`src/rtl/lsu_ctrl.sv`:
```
// Load/store initiator: one request at a time, single-cycle memory strobe, local extension and checks.
// Optional build macro LSU_MISALIGN_TRAP_EN traps misaligned half/word accesses at accept.
module lsu_ctrl #(
   parameter int unsigned MEM_BYTES = 4096,
   parameter int unsigned TAG_W     = 5
) (
   input  logic             clk,
   input  logic             rst,
   input  logic             req_valid,
   output logic             req_ready,
   input  logic             req_we,
   input  logic [2:0]       req_funct3,
   input  logic [31:0]      req_addr,
   input  logic [31:0]      req_wdata,
   input  logic [TAG_W-1:0] req_tag,
   output logic             resp_valid,
   input  logic             resp_ready,
   output logic [31:0]      resp_rdata,
   output logic [TAG_W-1:0] resp_tag,
   output logic             resp_err,
   output logic             resp_is_load,
   output logic             mem_read,
   output logic             mem_write,
   output logic [31:0]      mem_addr,
   output logic [31:0]      mem_wdata,
   output logic [2:0]       mem_funct3,
   input  logic [31:0]      mem_rdata
);

   localparam logic [1:0] IDLE  = 2'd0;
   localparam logic [1:0] ISSUE = 2'd1;
   localparam logic [1:0] WAIT  = 2'd2;
   localparam logic [1:0] RESP  = 2'd3;

   localparam logic [32:0] MEM_LIMIT = 33'(MEM_BYTES);

   logic [1:0]       state_q, state_d;
   logic             we_q, we_d;
   logic [2:0]       funct3_q, funct3_d;
   logic [31:0]      addr_q, addr_d;
   logic [31:0]      wdata_q, wdata_d;
   logic [TAG_W-1:0] tag_q, tag_d;
   logic [31:0]      rdata_q, rdata_d;
   logic             err_q, err_d;

   logic funct3_bad;
   logic addr_bad;
   logic misalign;
   logic [31:0] rdata_ext;

   always_comb begin
      if (req_we) begin
         funct3_bad = !(req_funct3 inside {3'b000, 3'b001, 3'b010});
      end else begin
         funct3_bad = !(req_funct3 inside {3'b000, 3'b001, 3'b010, 3'b100, 3'b101});
      end
   end

   // Compared at 33 bits so the whole 32-bit address range is checked without wrap.
   assign addr_bad = ({1'b0, req_addr} >= MEM_LIMIT);

`ifdef LSU_MISALIGN_TRAP_EN
   assign misalign = ((req_funct3[1:0] == 2'b01) && req_addr[0]) ||
                     ((req_funct3[1:0] == 2'b10) && (req_addr[1:0] != 2'b00));
`else
   assign misalign = 1'b0;
`endif

   // Only the low bits of the memory word are used; the memory's own extension is ignored.
   always_comb begin
      case (funct3_q)
         3'b000:  rdata_ext = {{24{mem_rdata[7]}}, mem_rdata[7:0]};
         3'b001:  rdata_ext = {{16{mem_rdata[15]}}, mem_rdata[15:0]};
         3'b100:  rdata_ext = {24'd0, mem_rdata[7:0]};
         3'b101:  rdata_ext = {16'd0, mem_rdata[15:0]};
         default: rdata_ext = mem_rdata;
      endcase
   end

   always_comb begin
      // NOTE: every _d gets its hold value first so no path through the case infers a latch.
      state_d  = state_q;
      we_d     = we_q;
      funct3_d = funct3_q;
      addr_d   = addr_q;
      wdata_d  = wdata_q;
      tag_d    = tag_q;
      rdata_d  = rdata_q;
      err_d    = err_q;
      case (state_q)
         IDLE: begin
            if (req_valid) begin
               we_d     = req_we;
               funct3_d = req_funct3;
               addr_d   = req_addr;
               wdata_d  = req_wdata;
               tag_d    = req_tag;
               rdata_d  = 32'd0;
               err_d    = funct3_bad | addr_bad | misalign;
               state_d  = (funct3_bad | addr_bad | misalign) ? RESP : ISSUE;
            end
         end
         ISSUE: state_d = we_q ? RESP : WAIT;
         WAIT: begin
            rdata_d = rdata_ext;
            state_d = RESP;
         end
         default: begin
            if (resp_ready) state_d = IDLE;
         end
      endcase
   end

   // NOTE: state registers use non-blocking assignments so every flop samples pre-edge values.
   always_ff @(posedge clk or posedge rst) begin
      if (rst) begin
         state_q  <= IDLE;
         we_q     <= 1'b0;
         funct3_q <= 3'd0;
         addr_q   <= 32'd0;
         wdata_q  <= 32'd0;
         tag_q    <= '0;
         rdata_q  <= 32'd0;
         err_q    <= 1'b0;
      end else begin
         state_q  <= state_d;
         we_q     <= we_d;
         funct3_q <= funct3_d;
         addr_q   <= addr_d;
         wdata_q  <= wdata_d;
         tag_q    <= tag_d;
         rdata_q  <= rdata_d;
         err_q    <= err_d;
      end
   end

   // Strobes decode straight from the state register so reset kills them asynchronously.
   assign req_ready    = (state_q == IDLE);
   assign resp_valid   = (state_q == RESP);
   assign mem_read     = (state_q == ISSUE) & ~we_q;
   assign mem_write    = (state_q == ISSUE) & we_q;
   assign mem_addr     = addr_q;
   assign mem_wdata    = wdata_q;
   assign mem_funct3   = funct3_q;
   assign resp_rdata   = rdata_q;
   assign resp_tag     = tag_q;
   assign resp_err     = err_q;
   assign resp_is_load = (state_q == RESP) & ~we_q;

endmodule
```
`config.mk`:
```
export PLATFORM = ihp-sg13g2
export DESIGN_NAME = lsu_ctrl
export DESIGN_NICKNAME = d
export VERILOG_FILES = /design/src/rtl/lsu_ctrl.sv
export SDC_FILE = /design/constraint.sdc
export NUM_CORES = 1
export LEC_CHECK = 0
export ABC_AREA = 1
export BUFFER_PORTS_ARGS = -buffer_cell sg13g2_buf_2
export CAP_MARGIN = 20
export CORE_AREA = 20 20 168 186
export DETAILED_ROUTE_END_ITERATION = 10
export DIE_AREA = 0 0 188 206
export PLACE_DENSITY = 0.65
export SKIP_CTS_REPAIR_TIMING = 1
export SYNTH_ARGS = -nofsm -noshare
export SYNTH_HDL_FRONTEND = slang
export SYNTH_SLANG_ARGS = --single-unit
```
`constraint.sdc`:
```
create_clock -name clk -period 6.4 [get_ports clk]
set_clock_uncertainty 0.1 [all_clocks]
set_input_delay 0 -clock clk [delete_from_list [all_inputs] [get_ports clk]]
set_output_delay 0 -clock clk [all_outputs]
set_load 0.02 [all_outputs]
```
==> Yosys cells after proc, flatten, opt, wreduce, memory -nomap -nowiden <==
Cells that the tools add are included.
{ "totals": {"reg_bits": 108, "latchBits": 0, "ram_bits": 0, "rom_bits": 0, "inputBits": 109, "n_memories": 0} }
{ "classes": {"n_addsub": 0, "mul": 0, "n_div": 0, "order_cmp": 1, "n_eq_ne": 11, "shift": 0, "n_mux": 9, "n_bitwise": 5, "n_reduce_logical": 12} }
{ "ops": {"columns": ["cell", "n"], "rows": [
  ["32-bit case mux with 4 select lines", 1],
  ["32-bit case mux with 2 select lines", 1],
  ["32-bit by 13-bit >= comparator with 1-bit output, second input constant", 1],
  ["32-bit 2-to-1 mux", 1],
  ["3-bit equality test, second input constant", 4],
  ["3-bit by 1-bit equality test with 1-bit output, second input constant", 2],
  ["3-bit logical NOT", 2],
  ["2-bit 2-to-1 mux", 3],
  ["2-bit case mux with 3 select lines", 1],
  ["2-bit AND reduction", 3],
  ["5-bit nonzero test", 1],
  ["2-bit equality test, second input constant", 2],
  ["4-bit nonzero test", 1],
  ["1-bit AND", 3],
  ["3-bit by 2-bit equality test with 1-bit output, second input constant", 1],
  ["3-bit nonzero test", 1],
  ["2-bit by 1-bit equality test with 1-bit output, second input constant", 1],
  ["1-bit logical NOT", 2],
  ["2-bit logical NOT", 1],
  ["1-bit 2-to-1 mux", 2],
  ["2-bit != test, second input constant", 1],
  ["2-bit nonzero test", 1],
  ["1-bit inverter", 1],
  ["1-bit bitwise OR", 1]
]} }

==> Logic depth before layout (Yosys ltp) <==
Gate-level depths: netlist of the first run.
{ "depth": {"depth_word": 8, "depth_mapped": 8, "ltp_nobuf": 8} }

==> Worst setup path after synthesis of the first run <==
Ideal clock, no wire load.
{ "synth_path": {"path_kind": "reg2reg", "start": "reg funct3_q[1] (netlist: mem_funct3[1])", "end": "reg rdata_q[16] (netlist: resp_rdata[16])", "setup_ps": 130, "t_arrival_ps": 918, "t_required_ps": 6170, "setup_slack_ps": 5252, "stages_incl_launch_ff": 9, "n_path_buf": 3, "cell_sequence": "dfrbpq_1 buf_8 nor2_2 nand3_1 buf_4 nand2_2 buf_8 o21ai_1 o21ai_1"} }
{ "synth_via": {"elab_chain_len": 3, "elab_cells_between_ends": 6} }
{ "synth_lines": {"columns": ["element", "line", "text"], "rows": [
  ["start: declaration", "39", "logic [2:0] funct3_q, funct3_d;"],
  ["start signal: assignment", "128", "funct3_q <= funct3_d;"],
  ["3-bit equality test (tied with other cells)", "71", "case (funct3_q)"],
  ["32-bit case mux with 4 select lines (*)", "71", null],
  ["32-bit case mux with 2 select lines (*)", "90", "case (state_q)"],
  ["end signal: assignment", "132", "rdata_q <= rdata_d;"],
  ["end: declaration", "43", "logic [31:0] rdata_q, rdata_d;"]
]} }
Mark *: on every way between the ends. The rest lies on a longest branch, timed or not.
A chain may end at the register's enable or synchronous reset.

==> impl_results.md, run 1 <==
* Status: finished with violations
* Failing checks: fanout limit
* CTS root buffer: buf_8
* CTS tree: done
* Aggregate negative setup slack at 0 ps
* Vias post-DR at 4099
* Placeable Area at 24000 um^2
* Int Pwr at 2.15 mW
* DPL Wire Length at 16700 um
* First-pass GRT wire length at 29500 um
* Endpoints failing hold at 0
* IO Count at 219
* RSZ-0062 raised after global routing: false
* Final setup vio count at 0
* Register Area at 5290 um^2
* Worst hold path class: input port to flop
* Critical path arrival at 1650 ps
* Diode count at 0
* Switching share of power at 27.1%
* Crit path launch type: input port
* Final global-route overflow total at 0
* Starting Density at 34.4%
* Syn Nets at 513
* Share of layout cells above drive strength 1 at 30.4%
* Worst Path Required at 6410 ps
* Placed instance area at 10400 um^2
* Max-fanout violation count at 1
* Tot GR Track Use at 6.84%
* Initial DRT Pass Iterations at 4
* Synth unique cells at 18
* Syn Area/Cell at 20.4 um^2
* Multi-input combinational cell area at 2390 um^2
* Tap cells at 0
* Final cycle utilization of the critical path at 25.5%
* Post-detailed-route count of antenna-violating nets at 0
* Die X at 188 um
* Fin area at 13000 um^2
* Yosys top cell area share at 64.0%
* # Max-Cap Violations at 0
* LEAKAGE at 815 nW
* Critical path class: input port to asynchronous set/reset pin
* Max Fclk at 613 MHz
* Cts bufs inserted at 17
* Nets at 887
* Finished Layout Cells at 780
* Vias in the first global route at 4038
* Routed len/inst at 28.5 um
* CP Capture Type: asynchronous set/reset pin
* Sequential Power Share at 49.9%
* Clock power share at 19.2%
* Final Routed Wirelength at 22300 um
* Gate power share at 30.9%
* DR iter-0 viols at 119
* Crit-path max FO at 8
* Num rows at 43
* Filler cells at 1266
* Clk sinks at 108
* Clk Latency, worst-skew pair at 300 ps
* Via density at 5.26
* Largest net degree at the start of global routing at 17
* DP Cell Count at 647
* Commonest non-fill, non-tap cell in the layout: buf_2
* VDD IR max at 0.00249 V
* Slew Viols, Final at 0
* # DRC at 0
* Pwr Total at 2.94 mW
* Synthesis-stage register bit count at 108
* Least-Margin Pin Slew at 349 ps
* Die area at 38700 um^2
* Worst slew margin at 86.1%
* Net Sw Power at 0.797 mW
* Final worst path period need at 1630 ps
* Commonest non-fill, non-tap cells in the layout: 218 x buf_2, 112 x dlygate4sd3_1, 108 x dfrbpq_1
* Clock-pin slew on the worst setup and hold paths at 30 ps
* Syn-to-layout area delta at 56.8%
* Htree depth at 4
* Clock buffer depth at 2
* Synth warn at 1
* Pwr/cell area at 227 nW/um^2
* Initial antenna violation count at 0
* Synth area leader: dfrbpq_1
* I/O Buffers at 218
* Cell area after synthesis at 8260 um^2
* Sequential area share after synthesis at 64.0%
* Cell count after synthesis at 404
* Core Util, Final at 53.9%
* Die height at 206 um
* Top cells by area, synth: dfrbpq_1 64%, mux2_1 15%, o21ai_1 6.7%
* GPL Wtd Cong at 0.608
-- power groups by stage --
stage | Sequential [mW] | Clock (mW) | Combinational, mW
finish | 1.47 | 0.566 | 0.909
detailed placement | 1.48 | 0 | 0.857
global placement | 1.47 | 0 | 0.844
global route | 1.50 | 0.599 | 0.985
floorplan | 1.63 | 0 | 0.328
CTS | 1.47 | 0.576 | 0.858
-- layout make-up --
cell class,count,share of cell area (%)
sequential,108,40.9
timing repair buffer,374,31.9
multi-input combinational,208,18.4
clock buffer,17,5.79
inverter,69,2.90
clock inverter,4,0.168
-- path summary, 6_finish.rpt --
| path | slack, ps | startpoint | to | depth (start not counted) |
|---|---|---|---|---|
| min in group asynchronous | 270 | rst | resp_rdata[3]$_DFFE_PP0P_ | 3 |
| worst max register to register | 4770 | state_q[0]$_DFFE_PP0P_ | mem_wdata[15]$_DFFE_PP0P_ | 7 |
| worst min-delay path | 90 | req_valid | resp_rdata[31]$_DFFE_PP0P_ | 4 |
| max in group clk | 4770 | state_q[0]$_DFFE_PP0P_ | mem_wdata[15]$_DFFE_PP0P_ | 7 |
| worst max-delay path | 4770 | rst | mem_addr[14]$_DFFE_PP0P_ | 8 |
| worst min register to register | 200 | resp_rdata[7]$_DFFE_PP0P_ | resp_rdata[7]$_DFFE_PP0P_ | 2 |
-- flip-flops by register name (all words and copies together) (netlist names) --
register and flops:
we_q 1, resp_rdata 32, state_q 2, resp_err 1
mem_wdata 32, mem_addr 32, mem_funct3 3, resp_tag 5
-- kinds of logic (layout without fill, tap and decap cells) --
family | Yosys count | in the layout | share of synthesized area (%)
DFF | 108 | 108 | 64.0
and+or+nand+nor | 75 | 75 | 6.94
AOI/OAI and AO/OA | 66 | 66 | 7.25
muxes | 67 | 67 | 14.7
buffers and inverters | 88 | 464 | 7.05
-- critical path, stage by stage --
cell and delay, ps:
dlygate4sd3_1 370, buf_2 80, inv_1 90, buf_1 190, buf_1 200, buf_1 220, buf_1 240, buf_1 250
-- through the flow --
stage / hold slack [ps] / worst slack, ps
after floorplan: -0.609 / 4240
after global placement: 70.1 / 4830
after detailed placement: 73.7 / 4740
after CTS: -246 / 4740
after global routing: 97.8 / 4600
final: 89.4 / 4770
-- synthesized netlist by cell type --
library cell / number
a21oi_1: 5
buf_1: 6
buf_2: 8
buf_4: 3
buf_8: 2
dfrbpq_1: 108
inv_1: 69
mux2_1: 67
nand2_1: 48
nand2_2: 1
nand2b_1: 1
nand3_1: 4
nand3b_1: 1
nand4_1: 1
nor2_1: 16
nor2_2: 1
nor3_1: 2
o21ai_1: 61
-- per-layer routing --
| metal | wire length [um] | vias up | share of wire [%] | track usage [%] |
|---|---|---|---|---|
| Metal5 | 16 | - | 0.072 | 0 |
| Metal4 | 258 | 4 | 1.2 | 0 |
| Metal3 | 9540 | 64 | 43 | 11.2 |
| Metal2 | 12400 | 1901 | 56 | 16.8 |
| Metal1 | - | 2130 | - | - |
Power figures use the tool's default switching activity.
==> inputs of run 2 (changes only) <==
PLACE_DENSITY = 0.68   (was 0.65)
clock period = 1.4 ns   (was 6.4 ns; I/O delays follow)
==> run 2 against run 1 <==
  * The flow finishes with violations (hold timing, fanout limit)
  * Die area is the same
  * Clock power grew to 4.6 times the previous value
  * Sequential power rose to 4.6 times the previous value
  * Register-to-register slack got worse by 4700 ps
  * Non-clock buffer count is 14 higher
  * Highest routed layer unchanged
  * Count of clock-buffer cells in the layout unchanged
  * Setup slack lost 4700 ps
  * Core utilization grew 0.72 points
  * First-iteration DRC count shrank 7.6%
  * Critical path depth is 3 lower
==> impl_results.md, run 2 (synthesized netlist as in run 1, its figures left out) <==
* Status: finished with violations
* Failing checks: hold timing, fanout limit
* Tap cells at 0 (unchanged)
* Critical path class: flop to flop
* Sequential Power Share at 49.8% (about the same)
* Final global-route overflow total at 0 (unchanged)
* Via density at 5.23 (-0.42%)
* Crit-path max FO at 6 (-2)
* Least-Margin Pin Slew at 383 ps (+33.7 ps)
* DPL Wire Length at 16600 um (-0.82%)
* Post-detailed-route count of antenna-violating nets at 0 (unchanged)
* Finished Layout Cells at 794 (+1.8%)
* Nets at 901 (+1.6%)
* Final cycle utilization of the critical path at 93.3%
* Final setup vio count at 0 (unchanged)
* Syn-to-layout area delta at 58.9%
* DP Cell Count at 658 (+1.7%)
* Max Fclk at 765 MHz
* Metal4 track utilization from global routing at 0% (unchanged)
* IO Count at 219 (unchanged)
* I/O Buffers at 218 (unchanged)
* Fin area at 13100 um^2 (+1.3%)
* Pwr Total at 13.5 mW (+360%)
* Net Sw Power at 3.64 mW (+360%)
* Clk Latency, worst-skew pair at 290 ps (about the same)
* LEAKAGE at 812 nW (-0.45%)
* Die height at 206 um (unchanged)
* Clock buffer depth at 2 (unchanged)
* RR Endpoint: mem_addr[28]$_DFFE_PP0P_
* Metal2 GRT Util at 16.5% (-0.34 points)
* Int Pwr at 9.88 mW (+360%)
* Endpoints failing hold at 2 (+2)
* Aggregate negative setup slack at 0 ps (unchanged)
* Die X at 188 um (unchanged)
* Die area at 38700 um^2 (unchanged)
* Gate power share at 31.2% (+0.3 points)
* R2r setup slk at 90 ps (-4670 ps)
* Clk sinks at 108 (unchanged)
* Pwr/cell area at 1030 nW/um^2 (+350%)
* Placeable Area at 24000 um^2 (unchanged)
* Routed len/inst at 28.7 um (+0.77%)
* Worst Path Required at 1470 ps (-4940 ps)
* RSZ-0062 raised after global routing: false
* Final Routed Wirelength at 22800 um (+2.6%)
* Cts bufs inserted at 17 (unchanged)
* Vias post-DR at 4155 (+1.4%)
* Placed instance area at 10500 um^2 (+1.6%)
* # Max-Cap Violations at 0 (unchanged)
* Metal3 GRT Util at 11.3% (+0.088 points)
* Initial DRT Pass Iterations at 6 (+2)
* Crit path launch type: flop
* Commonest non-fill, non-tap cell in the layout: buf_2
* GPL Wtd Cong at 0.609 (+0.15%)
* Commonest non-fill, non-tap cells in the layout: 229 x buf_2, 110 x dlygate4sd3_1, 108 x dfrbpq_1
* Most used routing layer: Metal2
* Num rows at 43 (unchanged)
* R2R depth at 5 (-2)
* Share of layout cells above drive strength 1 at 32.0% (+1.6 points)
* Slew Viols, Final at 0 (unchanged)
* Switching share of power at 26.9% (-0.16 points)
* Vias in the first global route at 4009 (-0.72%)
* Largest net degree at the start of global routing at 17 (unchanged)
* # DRC at 0 (unchanged)
* VDD IR max at 0.0130 V (+420%)
* CTS root buffer: buf_8
* Starting Density at 34.4% (unchanged)
* DR iter-0 viols at 110 (-7.6%)
* Max-fanout violation count at 1 (unchanged)
* CP Capture Type: flop
* Worst Setup EP: mem_addr[28]$_DFFE_PP0P_
* RR Startpoint: state_q[0]$_DFFE_PP0P_
* Clock power share at 19.0% (-0.2 points)
* Diode count at 0 (unchanged)
* Htree depth at 4 (unchanged)
* First-pass GRT wire length at 29200 um (-1.1%)
* Tot GR Track Use at 6.79% (-0.048 points)
* Critical path arrival at 1380 ps (-270 ps)
* Clock-pin slew on the worst setup and hold paths at 30 ps (about the same)
* Worst slew margin at 84.7% (-1.3 points)
* Initial antenna violation count at 0 (unchanged)
* CTS tree: done
* Final worst path period need at 1310 ps
* Critical Path Source: state_q[0]$_DFFE_PP0P_
* Worst hold path class: input port to asynchronous set/reset pin
* WHS at -3.04 ps (-92.5 ps)
run 2: worst min-delay path by stage:
stage | start | end | slack [ps] | cells past startpoint
2_1_floorplan | mem_rdata[0] | resp_rdata[0]$_DFFE_PP0P_ | -0.6 | 2
3_3_place_gp | mem_rdata[3] | resp_rdata[3]$_DFFE_PP0P_ | 70 | 3
3_5_place_dp | mem_rdata[2] | resp_rdata[2]$_DFFE_PP0P_ | 80 | 3
4_1_cts | mem_rdata[7] | resp_rdata[7]$_DFFE_PP0P_ | -230 | 3
5_1_grt | rst | mem_wdata[7]$_DFFE_PP0P_ | 6 | 3
6_report | rst | mem_wdata[7]$_DFFE_PP0P_ | -3 | 3
run 2: cell type report:
type,instances,area [um^2]
clock buffer,17,749
clock inverter,4,21.8
fill,1230,10900
inverter,69,377
multi-input combinational,208,2390
sequential,108,5290
timing repair buffer,388,4290
run 2: power by group through the flow:
stage / combinational (mW) / clock (mW) / sequential [mW]
2_1_floorplan: 1.50 / 0 / 7.41
3_3_place_gp: 3.92 / 0 / 6.73
3_5_place_dp: 3.97 / 0 / 6.76
4_1_cts: 3.97 / 2.63 / 6.74
5_1_grt: 4.57 / 2.73 / 6.85
6_report: 4.22 / 2.58 / 6.73
run 2: routing by layer:
metal   part of all wire [%]  vias up  wire (um)
Metal1                     -     2160          -
Metal2                    56     1913      12800
Metal3                    42       78       9640
Metal4                   1.5        4        339
Metal5                 0.044        -         10
run 2: critical path, stage by stage, from the launching register on:
cell           delay [ps]
dfrbpq_1              210
nor2_1                170
nand2_2               150
buf_1                 110
o21ai_1                80
dlygate4sd3_1         380
run 2: stage by stage:
stage	hold WS (ps)	util [%]	worst slack, ps
floorplan	-0.609	-	147
global placement	71.8	43.7	145
detailed placement	77.7	43.8	-53.0
CTS	-233	47.0	-49.9
global route	5.92	54.6	1.95
finish	-3.04	54.6	93.6
